[src/rtl/pad_gpio_sync_if.sv]
// Pad-input conditioning bus: raw pad levels and filter controls in,
// conditioned pin values and edge pulses out.
interface pad_gpio_sync_if #(
    parameter int WIDTH  = 32,
    parameter int FILT_W = 4
);
    logic [WIDTH-1:0]  pad_din_i;
    logic [WIDTH-1:0]  pad_ie_i;
    logic [WIDTH-1:0]  filt_en_i;
    logic [FILT_W-1:0] filt_thresh_i;
    logic [WIDTH-1:0]  gpio_o;
    logic [WIDTH-1:0]  rise_o;
    logic [WIDTH-1:0]  fall_o;

    modport master (
        output pad_din_i, pad_ie_i, filt_en_i, filt_thresh_i,
        input  gpio_o, rise_o, fall_o
    );

    modport slave (
        input  pad_din_i, pad_ie_i, filt_en_i, filt_thresh_i,
        output gpio_o, rise_o, fall_o
    );
endinterface

[src/rtl/pad_gpio_sync.sv]
// Gates pad inputs with their enable, synchronises them into clk_i, applies a
// per-pin glitch filter and emits one-cycle rise/fall pulses of the result.
module pad_gpio_sync #(
    parameter int WIDTH       = 32,
    parameter int SYNC_STAGES = 2,   // legal range 2..4
    parameter int FILT_W      = 4
) (
    input  logic             clk_i,
    input  logic             rst_i,
    pad_gpio_sync_if.slave   bus
);
    logic [WIDTH-1:0]                   w_masked;
    logic [SYNC_STAGES-1:0][WIDTH-1:0]  r_sync;
    logic [WIDTH-1:0]                   w_sync;
    logic [WIDTH-1:0]                   r_gpio;
    logic [WIDTH-1:0]                   r_rise;
    logic [WIDTH-1:0]                   r_fall;
    logic [WIDTH-1:0][FILT_W-1:0]       r_cnt;
    logic [WIDTH-1:0]                   w_gpio_nxt;
    logic [WIDTH-1:0][FILT_W-1:0]       w_cnt_nxt;

    // Masking happens before the first flop so a disabled pad never toggles the synchroniser.
    assign w_masked = bus.pad_din_i & bus.pad_ie_i;
    assign w_sync   = r_sync[SYNC_STAGES-1];

    // NOTE: every flop, counters included, is cleared by the async reset so a reset mid-count discards it.
    always_ff @(posedge clk_i or posedge rst_i) begin
        if (rst_i) begin
            r_sync <= '0;
        end else begin
            // NOTE: non-blocking assignments keep each stage one cycle behind the previous one.
            r_sync <= {r_sync[SYNC_STAGES-2:0], w_masked};
        end
    end

    // A change is accepted once the counter has reached the threshold; any matching sample restarts it.
    always_comb begin
        // NOTE: defaults first so every path assigns both outputs and no latch is inferred.
        w_gpio_nxt = r_gpio;
        w_cnt_nxt  = r_cnt;
        for (int i = 0; i < WIDTH; i++) begin
            if (!bus.filt_en_i[i]) begin
                w_gpio_nxt[i] = w_sync[i];
                w_cnt_nxt[i]  = '0;
            end else if (w_sync[i] == r_gpio[i]) begin
                w_cnt_nxt[i]  = '0;
            end else if (r_cnt[i] >= bus.filt_thresh_i) begin
                w_gpio_nxt[i] = w_sync[i];
                w_cnt_nxt[i]  = '0;
            end else begin
                w_cnt_nxt[i]  = r_cnt[i] + FILT_W'(1);
            end
        end
    end

    always_ff @(posedge clk_i or posedge rst_i) begin
        if (rst_i) begin
            r_gpio <= '0;
            r_rise <= '0;
            r_fall <= '0;
            r_cnt  <= '0;
        end else begin
            r_gpio <= w_gpio_nxt;
            r_rise <= w_gpio_nxt & ~r_gpio;
            r_fall <= ~w_gpio_nxt & r_gpio;
            r_cnt  <= w_cnt_nxt;
        end
    end

    assign bus.gpio_o = r_gpio;
    assign bus.rise_o = r_rise;
    assign bus.fall_o = r_fall;
endmodule
[src/flat_wrapper.sv]
// flat-port wrapper written by rule: the top's interface ports become plain ports
module pad_gpio_sync_flat 
#(
    parameter int WIDTH       = 32,
    parameter int SYNC_STAGES = 2,                      
    parameter int FILT_W      = 4
)
  (clk_i, rst_i, bus_pad_din_i, bus_pad_ie_i, bus_filt_en_i, bus_filt_thresh_i, bus_gpio_o, bus_rise_o, bus_fall_o);
  pad_gpio_sync_if #(.WIDTH(WIDTH), .FILT_W(FILT_W)) bus_i ();
  input  logic clk_i;
  input  logic rst_i;
  input wire logic [$bits(bus_i.pad_din_i)-1:0] bus_pad_din_i;
  input wire logic [$bits(bus_i.pad_ie_i)-1:0] bus_pad_ie_i;
  input wire logic [$bits(bus_i.filt_en_i)-1:0] bus_filt_en_i;
  input wire logic [$bits(bus_i.filt_thresh_i)-1:0] bus_filt_thresh_i;
  output wire logic [$bits(bus_i.gpio_o)-1:0] bus_gpio_o;
  output wire logic [$bits(bus_i.rise_o)-1:0] bus_rise_o;
  output wire logic [$bits(bus_i.fall_o)-1:0] bus_fall_o;
  assign bus_i.pad_din_i = bus_pad_din_i;
  assign bus_i.pad_ie_i = bus_pad_ie_i;
  assign bus_i.filt_en_i = bus_filt_en_i;
  assign bus_i.filt_thresh_i = bus_filt_thresh_i;
  assign bus_gpio_o = bus_i.gpio_o;
  assign bus_rise_o = bus_i.rise_o;
  assign bus_fall_o = bus_i.fall_o;
  pad_gpio_sync #(.WIDTH(WIDTH), .SYNC_STAGES(SYNC_STAGES), .FILT_W(FILT_W)) u_core (.clk_i(clk_i), .rst_i(rst_i), .bus(bus_i));
endmodule
[config.mk]
export PLATFORM = ihp-sg13g2
export DESIGN_NAME = pad_gpio_sync_flat
export DESIGN_NICKNAME = d
export VERILOG_FILES = /design/src/rtl/pad_gpio_sync_if.sv /design/src/rtl/pad_gpio_sync.sv /design/src/flat_wrapper.sv
export SDC_FILE = /design/constraint.sdc
export NUM_CORES = 1
export LEC_CHECK = 0
export ABC_CLOCK_PERIOD_IN_PS = 6720
export BUFFER_PORTS_ARGS = -buffer_cell sg13g2_buf_2
export CAP_MARGIN = 15
export CORE_UTILIZATION = 55
export CTS_CLUSTER_DIAMETER = 100
export DETAILED_ROUTE_END_ITERATION = 6
export PLACE_DENSITY_LB_ADDON = 0.3
export SLEW_MARGIN = 20
export SYNTH_ARGS = -nofsm -noshare
export SYNTH_HDL_FRONTEND = slang
export SYNTH_SLANG_ARGS = --single-unit
[constraint.sdc]
create_clock -name clk_i -period 6.72 [get_ports clk_i]
set_clock_uncertainty 0.1 [all_clocks]
set_input_delay 1.008 -clock clk_i [delete_from_list [all_inputs] [get_ports clk_i]]
set_output_delay 1.008 -clock clk_i [all_outputs]
set_load 0.02 [all_outputs]
==> metrics.txt, run 1 <==
Synthesized Nets=1315; Vias=8947; Synth area leaders=dfrbpq_1 59%, xor2_1 5.0%, xnor2_1 3.9%, nor2_1 3.8%, nor2b_1 3.6%; Buf+Inv Stages, Crit Path=6; area share of the largest cell type after synthesis=58.83%; GRT Resource Usage Total=8.465%; pre-CTS WS=3.718 ns; gr ovfl total=0; Final Hold Viols=0; simple-gate area share of the yosys netlist=21.02%; Syn Area/Cell=19.77 sq um; max cap viols=0; clk buf depth=3; Final TNS setup=0 ns; YS warnings=1; slew margin rel.=85.28%; multi-input logic area=9152 sq um; worst-path cell with the longest stage delay=buf_1; TritonCTS Sinks=288; # Taps=0; antenna fix cells=0; fraction of layout instances using a drive strength above 1=17.62%; largest net degree at the start of global routing=9; Hold-fix buffers, CTS=0; status=completed; Metal3 wire len=16250 um; Clock Pin Slew Worst Setup and Hold Paths=0.02 ns; Initial DRC Count=385; worst-path maximum fanout=8; core area=42520 sq um; PwrDens=149.3 nW/um^2; RSZ-0062 raised after global routing=false; row count=54; Cell Chain, Critical Path=buf_2 -> buf_1 -> buf_1 -> buf_1 -> buf_1 -> buf_1 -> nor2b_1 -> a21o_1 -> o21ai_1 -> nand3_1 -> mux2_1; post-route clock period utilization=40.06%; CTS H-tree depth=3; VDD IR max=2457 uV; final net count=1604; worst path required time=6.81 ns; die area=59450 sq um; cell mode on critical path=buf_1; register bit total from synthesis=288; Post-CTS Resized=0; max-fanout violation count=0; CTS Buf Count=45; Netlist cell types=30; Post-CTS Setup Bufs=0; Crit Path Class=in -> reg; IO Port Bufs=197; Top Family by Delay on Critical Path=buffers and inverters; Worst Setup End Kind=flop; area grow syn2layout=15.61%; FF/Latch Area=14110 sq um; Hold Crit Class=reg -> reg; Initial Util=56.40%; slowest stage delay, CP=0.22 ns; Die Span Y=243.8 um; Filler Cell Count=1990; post-synthesis compound-gate area fraction=5.901%; mux contribution to synthesized area=2.345%; Tmin final=2.692 ns; # setup viols final=0; antenna violation net count after detailed routing=0; Metal4 WL=317 um; Worst Setup Start Kind=input port; Lkg Pwr=1113 nW; first-pass GRT wire length=61100 um; WL/cell=25.56 um; CTS tree=built; xor and xnor fraction of the mapped netlist area=8.897%; Max Clk Rate=371.5 MHz; Top FF cell, synth=dfrbpq_1; later-pin clock latency in the skew report=0.30 ns; commonest non-fill, non-tap cells in the layout=288 x dfrbpq_1, 197 x buf_2, 125 x nor2_1, 94 x nor2b_1, 93 x and2_1; Slew Limit Fails=0; post-synthesis cell count=1213; Yosys top cell by area=dfrbpq_1; number of global-route vias before repair=9380; Worst-Margin Slew=0.3691 ns; fin worst setup slack=4.028 ns; commonest non-fill, non-tap cell in the layout=dfrbpq_1; io pins=198; drt drc=0; Syn Std Cell Area=23980 sq um; die width=243.8 um; main combinational cell family by area after synthesis=simple AND/OR/NAND/NOR gates; placer's final routability congestion estimate=0.5270; final WL=38440 um; Root Buffer Master=buf_8; arrival time at the worst endpoint=2.78 ns; HPWL after detailed placement=29300 um; Power Total=4.139 mW; Pre-antenna DRT Iters=4; wl on Metal2=21870 um; post-synthesis sequential area ratio=58.83%; initial antenna violation count=0; Vias per Instance=5.949
[worst register-to-register path: stages (launching register included)]
cell and delay [ns]:
dfrbpq_1 0.20, inv_1 0.09, a221oi_1 0.22, nor4_2 0.09
o21ai_1 0.25, mux2_1 0.22
[stage by stage]
step | cells | instance area, sq um | hold slack (ns) | util (%)
6_report | 1504 | 27730 | 0.08834 | 65.20
5_1_grt | 1504 | 27730 | 0.09054 | 65.20
4_1_cts | 1504 | 27730 | 0.08638 | 65.20
3_5_place_dp | 1455 | 25700 | 0.08422 | 60.44
3_3_place_gp | 1455 | 25700 | 0.08404 | 60.44
2_1_floorplan | 1213 | 23980 | 0.08358 | -
[cells in the mapped netlist (26+ instances only)]
master,count
mux2_1,31
a21o_1,29
or2_1,30
xnor2_1,65
nand2_1,40
or3_1,26
nor3_1,26
nand4_1,26
nand3_1,54
xor2_1,82
o21ai_1,64
nor2b_1,94
and2_1,93
a21oi_1,37
nor2_1,125
dfrbpq_1,288
[power by group]
| group | switching (mW) | total, mW | internal (mW) |
|---|---|---|---|
| clock | 0.483 | 1.44 | 0.959 |
| combinational | 0.133 | 0.248 | 0.115 |
| sequential | 0.0363 | 2.45 | 2.41 |
| total | 0.652 | 4.14 | 3.49 |
[layout make-up]
| class | instances | share of cell area, % |
|---|---|---|
| Clock buffer | 49 | 7.310 |
| Inverter | 19 | 0.3861 |
| Multi-Input combinational cell | 876 | 33.01 |
| Sequential cell | 288 | 50.89 |
| Timing Repair Buffer | 272 | 8.409 |
[kinds of logic (layout without fill, tap and decap cells)]
| kind of cell | after synthesis | in the layout |
|---|---|---|
| flops | 288 | 288 |
| simple gates | 559 | 559 |
| compound gates | 139 | 139 |
| mux | 31 | 31 |
| buf+inv | 49 | 340 |
| xor+xnor | 147 | 147 |
[layer usage]
layer / part of all wire, % / track usage (%)
Metal3: 42 / 12.96
Metal4: 0.82 / 0
Metal5: 0 / 0
Metal2: 57 / 21.78
[sequential cells by signal, summed over array words and instances (netlist names)]
name and count:
u_core.bus.fall_o 32, u_core.bus.gpio_o 32, u_core.bus.rise_o 32, u_core.r_cnt 128, u_core.r_sync 32, u_core.w_sync 32
[worst paths after layout]
check | from | end | slack (ns) | cells past startpoint
min | u_core.r_sync[17]$_DFF_PP0_ | u_core.w_sync[17]$_DFF_PP0_ | 0.09 | 0
min in group asynchronous | rst_i | u_core.bus.gpio_o[14]$_DFF_PP0_ | 1.12 | 3
max | bus_filt_thresh_i[2] | u_core.bus.gpio_o[29]$_DFF_PP0_ | 4.03 | 11
min reg2reg | u_core.r_sync[17]$_DFF_PP0_ | u_core.w_sync[17]$_DFF_PP0_ | 0.09 | 0
max in group asynchronous | rst_i | u_core.w_sync[28]$_DFF_PP0_ | 4.54 | 6
max reg2reg | u_core.r_cnt[126]$_DFF_PP0_ | u_core.bus.gpio_o[31]$_DFF_PP0_ | 5.43 | 5
No activity file was read; power rests on OpenSTA's default activity.
==> inputs of run 2 (changes only) <==
- ABC_AREA: not set -> 1
- ABC_CLOCK_PERIOD_IN_PS: 6720 -> 2190
- CORE_UTILIZATION: 55 -> 52
- clock period: 6.72 -> 2.19 ns (I/O delays scaled with it)
==> run 2 against run 1 <==
Against the previous run: cell area grew 4.3%; area after synthesis up 4.7%; highest routed layer unchanged; die area up 9.2%; total power grew to 3.1 times the previous value; first-iteration DRC count is 12% higher; largest power group unchanged; critical path type unchanged; sequential share of layout area fell by 2.1 points; clock-buffer cell count unchanged; critical path depth is 4 lower.
==> metrics.txt, run 2 <==
Vias per Instance=5.449; HPWL after detailed placement=31530 um; Switching Power=2.077 mW; initial antenna violation count=0; Worst Hold Path EP=u_core.r_sync[26]$_DFF_PP0_; Slew Limit Fails=0; Synthesized Nets=1647; io pins=198; pre-CTS WS=0.4894 ns; later-pin clock latency in the skew report=0.30 ns; Design Area, Final=28930 sq um; Yosys top cell by area=dfrbpq_1; largest net degree at the start of global routing=9; gr ovfl total=0; part of the power in combinational logic=6.0%; post-synthesis compound-gate area fraction=4.486%; commonest non-fill, non-tap cells in the layout=426 x nand2_1, 288 x dfrbpq_1, 209 x buf_2, 196 x nor2_1, 166 x inv_1; Clock Pin Slew Worst Setup and Hold Paths=0.02 ns; GRT Resource Usage Total=8.406%; Netlist cell types=20; post-synthesis sequential area ratio=56.17%; Crit Path Class=in -> reg; first-pass GRT wire length=66540 um; Hold Crit Class=in -> reg; number of global-route vias before repair=10350; clk buf depth=3; Root Buffer Master=buf_8; Filler Cell Count=2417; area grow syn2layout=15.18%; # Taps=0; internal cell power=10.63 mW; WL/cell=22.41 um; Vias=10110; DP Cell Count=1806; Synth area leaders=dfrbpq_1 56%, nand2_1 12%, nor2_1 5.7%, inv_1 3.6%, nand3_1 3.5%; core area=47260 sq um; Top reg by flops=u_core.r_cnt; Final Hold Viols=0; area share of the largest cell type after synthesis=56.17%; Hold-fix buffers, CTS=0; antenna violation net count after detailed routing=0; Min Hold Slack=0.06747 ns; die area=64910 sq um; main combinational cell family by area after synthesis=simple AND/OR/NAND/NOR gates; FF-to-FF End=u_core.r_cnt[36]$_DFF_PP0_; drt drc=0; Max Clk Rate=708.0 MHz; final WL=41570 um; final net count=1955; antenna fix cells=0; Top FF cell, synth=dfrbpq_1; Worst-Margin Slew=0.3168 ns; post-synthesis cell count=1545; fin worst setup slack=0.7776 ns; Reg power frac=59.0%; r2r setup slk=1.19 ns; max-fanout violation count=0; Final TNS setup=0 ns; WHS Path Cells=3; simple-gate area share of the yosys netlist=26.66%; mux contribution to synthesized area=0%; Syn Std Cell Area=25120 sq um; Post-CTS Setup Bufs=0; register bit total from synthesis=288; max FFs per register=128; TritonCTS Sinks=288; Post-synth top cells=426 x nand2_1, 288 x dfrbpq_1, 196 x nor2_1, 167 x inv_1, 96 x nand3_1; Post-CTS Resized=0; Pre-antenna DRT Iters=5; slew margin rel.=87.36%; Die Span Y=254.8 um; commonest non-fill, non-tap cell in the layout=nand2_1; arrival time at the worst endpoint=1.48 ns; worst-path maximum fanout=8; worst path required time=2.26 ns; Tmin final=1.412 ns; Worst Setup End Kind=flop; post-route clock period utilization=64.49%; Worst Setup Start Kind=input port; top-count cell post-synth=nand2_1; max cap viols=0; placer's final routability congestion estimate=0.5212; CTS Buf Count=45; R2R cell count=5; Initial DRC Count=431; hold_sp=bus_pad_din_i[26]; Initial Util=53.14%; dpl cell area=26900 sq um; RSZ-0062 raised after global routing=false; Lkg Pwr=1325 nW; CTS tree=built; die width=254.8 um; Syn Area/Cell=16.26 sq um; fraction of layout instances using a drive strength above 1=17.47%; # setup viols final=0; CTS H-tree depth=3; switching portion of total power=16.34%; PwrDens=439.4 nW/um^2; xor and xnor fraction of the mapped netlist area=5.952%; clock group share of total power=35.0%; row count=57; FF-to-FF Start=u_core.r_cnt[39]$_DFF_PP0_; Finished Layout Cells=1855; status=completed; VDD IR max=6981 uV; YS warnings=1; IO Port Bufs=197
==> run 2: changes by cell type after synthesis, sizes merged, moves of 42 or more <==
| cell | change |
|---|---|
| nand2 | +406 |
| inv | +151 |
| nand2b | +50 |
| o21ai | -51 |
| nor2 | +71 |
| a21oi | +55 |
| and2 | -78 |
| nand3 | +42 |
| nor2b | -81 |
==> run 2: power groups by stage <==
stage,clock network [mW],registers [mW],logic (mW)
finish,4.45,7.51,0.758
CTS,4.50,7.51,0.770
global route,4.71,7.52,0.852
floorplan,0,7.61,0.462
global placement,0,7.55,0.745
detailed placement,0,7.56,0.764
==> run 2: critical path, cell delays in order <==
cell	delay, ns
buf_2	0.16
buf_1	0.15
buf_1	0.29
nand2b_1	0.16
a21oi_2	0.13
nand3_1	0.19
nor2_1	0.08
==> run 2: layer usage <==
metal | up-vias | track usage [%] | routed length, um
Metal3 | 113 | 12.71 | 17240
Metal2 | 4410 | 21.75 | 23720
Metal1 | 5585 | - | -
Metal5 | - | 0 | 0
Metal4 | 0 | 0.1133 | 604
==> run 2: logic make-up after synthesis <==
family | count (synthesis)
buffers and inverters | 195
xor gates and xnor gates | 103
and+or+nand+nor | 854
AOI/OAI and AO/OA | 105
DFF | 288
==> run 2: area by class of cell <==
cell class | instances | area (sq um) | share of cell area [%]
Sequential cell | 288 | 14110 | 48.77
Multi-Input combinational cell | 1062 | 9317 | 32.20
Timing Repair Buffer | 286 | 2488 | 8.598
Clock buffer | 49 | 2027 | 7.005
Inverter | 170 | 990.7 | 3.424
==> run 2: stage by stage <==
step | utilization, % | power, mW
detailed placement | 56.92 | 8.326
global route | 61.21 | 13.09
CTS | 61.21 | 12.78
floorplan | - | 8.069
finish | 61.21 | 12.71
global placement | 56.92 | 8.299
==> run 2: worst max path at each step <==
stage | startpoint | end | slack [ns] | cells past startpoint
2_1_floorplan | rst_i | u_core.bus.fall_o[0]$_DFF_PP0_ | 0.30 | 1
3_5_place_dp | bus_filt_thresh_i[3] | u_core.r_cnt[36]$_DFF_PP0_ | 0.49 | 8
5_1_grt | bus_filt_thresh_i[3] | u_core.r_cnt[79]$_DFF_PP0_ | 0.68 | 7
4_1_cts | bus_filt_thresh_i[3] | u_core.r_cnt[6]$_DFF_PP0_ | 0.80 | 9
3_3_place_gp | bus_filt_thresh_i[3] | u_core.r_cnt[120]$_DFF_PP0_ | 0.54 | 8
6_report | bus_filt_thresh_i[3] | u_core.r_cnt[42]$_DFF_PP0_ | 0.78 | 7
==> inputs of run 3 (changes only) <==
- ABC_CLOCK_PERIOD_IN_PS: 2190 -> 1300
- CORE_UTILIZATION: 52 -> 55
- clock period: 2.19 -> 1.3 ns (I/O delays scaled with it)
==> run 3 against run 2 <==
Against the previous run: clock power is 68% higher; largest power group unchanged; sequential power grew 68%; clock-buffer cell count stayed put; sequential share of layout area shrank 2.5 points; register-to-register slack got worse by 0.89 ns; cell area grew 5.4%; non-clock buffer count rose by 87; global-route usage rose by 1.0 points; die area fell by 4.7%; combinational power is 94% higher.
==> metrics.txt, run 3 (same netlist as run 2, synthesis figures left out) <==
CTS H-tree depth=3; # Taps=0; Switching Power=3.531 mW; number of global-route vias before repair=10820; largest net degree at the start of global routing=9; drt drc=0; io pins=198; max FFs per register=128; WL/cell=22.47 um; worst-path maximum fanout=1; max cap viols=0; Finished Layout Cells=1942; final net count=2042; Buf+Inv Stages, Crit Path=4; VDD IR max=11300 uV; Pre-antenna DRT Iters=5; TritonCTS Sinks=288; Lkg Pwr=1141 nW; Design Area, Final=30490 sq um; Util after Layout=67.58%; die width=248.7 um; dpl cell area=27420 sq um; Initial Util=55.67%; Power Total=21.61 mW; fin worst setup slack=0.2799 ns; status=completed; Crit Path Class=in -> reg; IO Port Bufs=197; RSZ-0062 raised after global routing=false; die area=61850 sq um; Min Hold Slack=0.05337 ns; initial antenna violation count=0; Post-CTS Setup Bufs=0; Vias=10490; fraction of layout instances using a drive strength above 1=18.69%; later-pin clock latency in the skew report=0.30 ns; Reg power frac=58.5%; gr ovfl total=0; area grow syn2layout=21.38%; wl on Metal2=25150 um; PwrDens=708.9 nW/um^2; slew margin rel.=90.38%; Vias per Instance=5.402; Cell Chain, Critical Path=dlygate4sd3_1 -> buf_2 -> nand2_1 -> dlygate4sd3_1 -> inv_1; commonest non-fill, non-tap cells in the layout=426 x nand2_1, 288 x dfrbpq_1, 224 x buf_2, 196 x nor2_1, 166 x inv_1; core area=45110 sq um; Final Hold Viols=0; DP Cell Count=1829; Final TNS setup=0 ns; max-fanout violation count=0; final WL=43640 um; pre-CTS WS=-0.02189 ns; Worst-Margin Slew=0.2413 ns; Metal4 WL=603 um; antenna violation net count after detailed routing=0; Tmin final=1.020 ns; Initial DRC Count=539; commonest non-fill, non-tap cell in the layout=nand2_1; internal cell power=18.08 mW; Slew Limit Fails=0; Clock Pin Slew Worst Setup and Hold Paths=0.03 ns; Worst Setup End Kind=flop; post-route clock period utilization=78.47%; slowest stage delay, CP=0.38 ns; worst path required time=1.38 ns; Top Family by Delay on Critical Path=buffers and inverters; # setup viols final=0; Hold Crit Class=in -> reg; cell mode on critical path=dlygate4sd3_1; Metal3 wire len=17890 um; part of the power in combinational logic=6.8%; HPWL after detailed placement=32140 um; antenna fix cells=0; switching portion of total power=16.34%; worst-path cell with the longest stage delay=dlygate4sd3_1; Root Buffer Master=buf_8; Die Span Y=248.7 um; CTS tree=built; Max Clk Rate=980.3 MHz; Worst Setup Start Kind=input port; clk buf depth=3; arrival time at the worst endpoint=1.10 ns; placer's final routability congestion estimate=0.5181; GRT Resource Usage Total=9.409%; row count=56; first-pass GRT wire length=70620 um; CTS Buf Count=45; clock group share of total power=34.7%; Top reg by flops=u_core.r_cnt
## run 3: cell types whose count changed in the layout (fill, tap and decap cells not counted)
| cell | before | now |
|---|---|---|
| buf_1 | 75 | 59 |
| inv_4 | 1 | 0 |
| inv_8 | 0 | 1 |
| buf_8 | 11 | 26 |
| buf_4 | 0 | 9 |
| dlygate4sd3_1 | 0 | 64 |
| buf_2 | 209 | 224 |
## run 3: final cells by class
class,count,area [sq um]
fillers,2087,14630
flip-flops and latches,288,14110
multi-input cells,1062,9317
repair buffers,373,4037
clock buffers,49,2027
inverters,170,997.9
## run 3: routing by layer
metal / vias to the layer above / track usage (%) / share of wire [%]
Metal5: - / 0 / 0
Metal4: 0 / 0.03522 / 1.4
Metal3: 125 / 14.24 / 41
Metal2: 4599 / 24.41 / 58
Metal1: 5767 / - / -
## run 3: power groups by stage
stage / clock (mW) / sequential (mW) / combinational (mW)
final: 7.49 / 12.6 / 1.47
after global placement: 0 / 12.7 / 1.32
after global routing: 7.88 / 12.7 / 1.64
after CTS: 7.58 / 12.6 / 1.48
after detailed placement: 0 / 12.7 / 1.36
after floorplan: 0 / 12.8 / 0.779
## run 3: final timing paths
kind / startpoint / to / slack (ns) / cells past startpoint
worst min register to register: u_core.r_sync[14]$_DFF_PP0_ / u_core.w_sync[14]$_DFF_PP0_ / 0.09 / 0
worst min-delay path: bus_filt_en_i[23] / u_core.bus.fall_o[23]$_DFF_PP0_ / 0.05 / 4
min in group asynchronous: rst_i / u_core.bus.gpio_o[26]$_DFF_PP0_ / 0.13 / 3
worst max register to register: u_core.r_cnt[68]$_DFF_PP0_ / u_core.r_cnt[71]$_DFF_PP0_ / 0.30 / 7
worst max-delay path: bus_pad_din_i[24] / u_core.r_sync[24]$_DFF_PP0_ / 0.28 / 5
max in group asynchronous: rst_i / u_core.r_sync[20]$_DFF_PP0_ / 0.43 / 6
## run 3: timing repair
action / CTS / global route
gates resized for setup: 0 / 0
hold endpoints to repair: 32 / 0
hold buffers: 64 / 0
## run 3: worst reg2reg max path, stage delays in order (launching register included)
cell	delay, ns
dfrbpq_1	0.21
inv_1	0.05
nand2_1	0.05
nand2_1	0.04
nand2_1	0.05
nand2_1	0.08
nand3_1	0.18
nor2_1	0.11
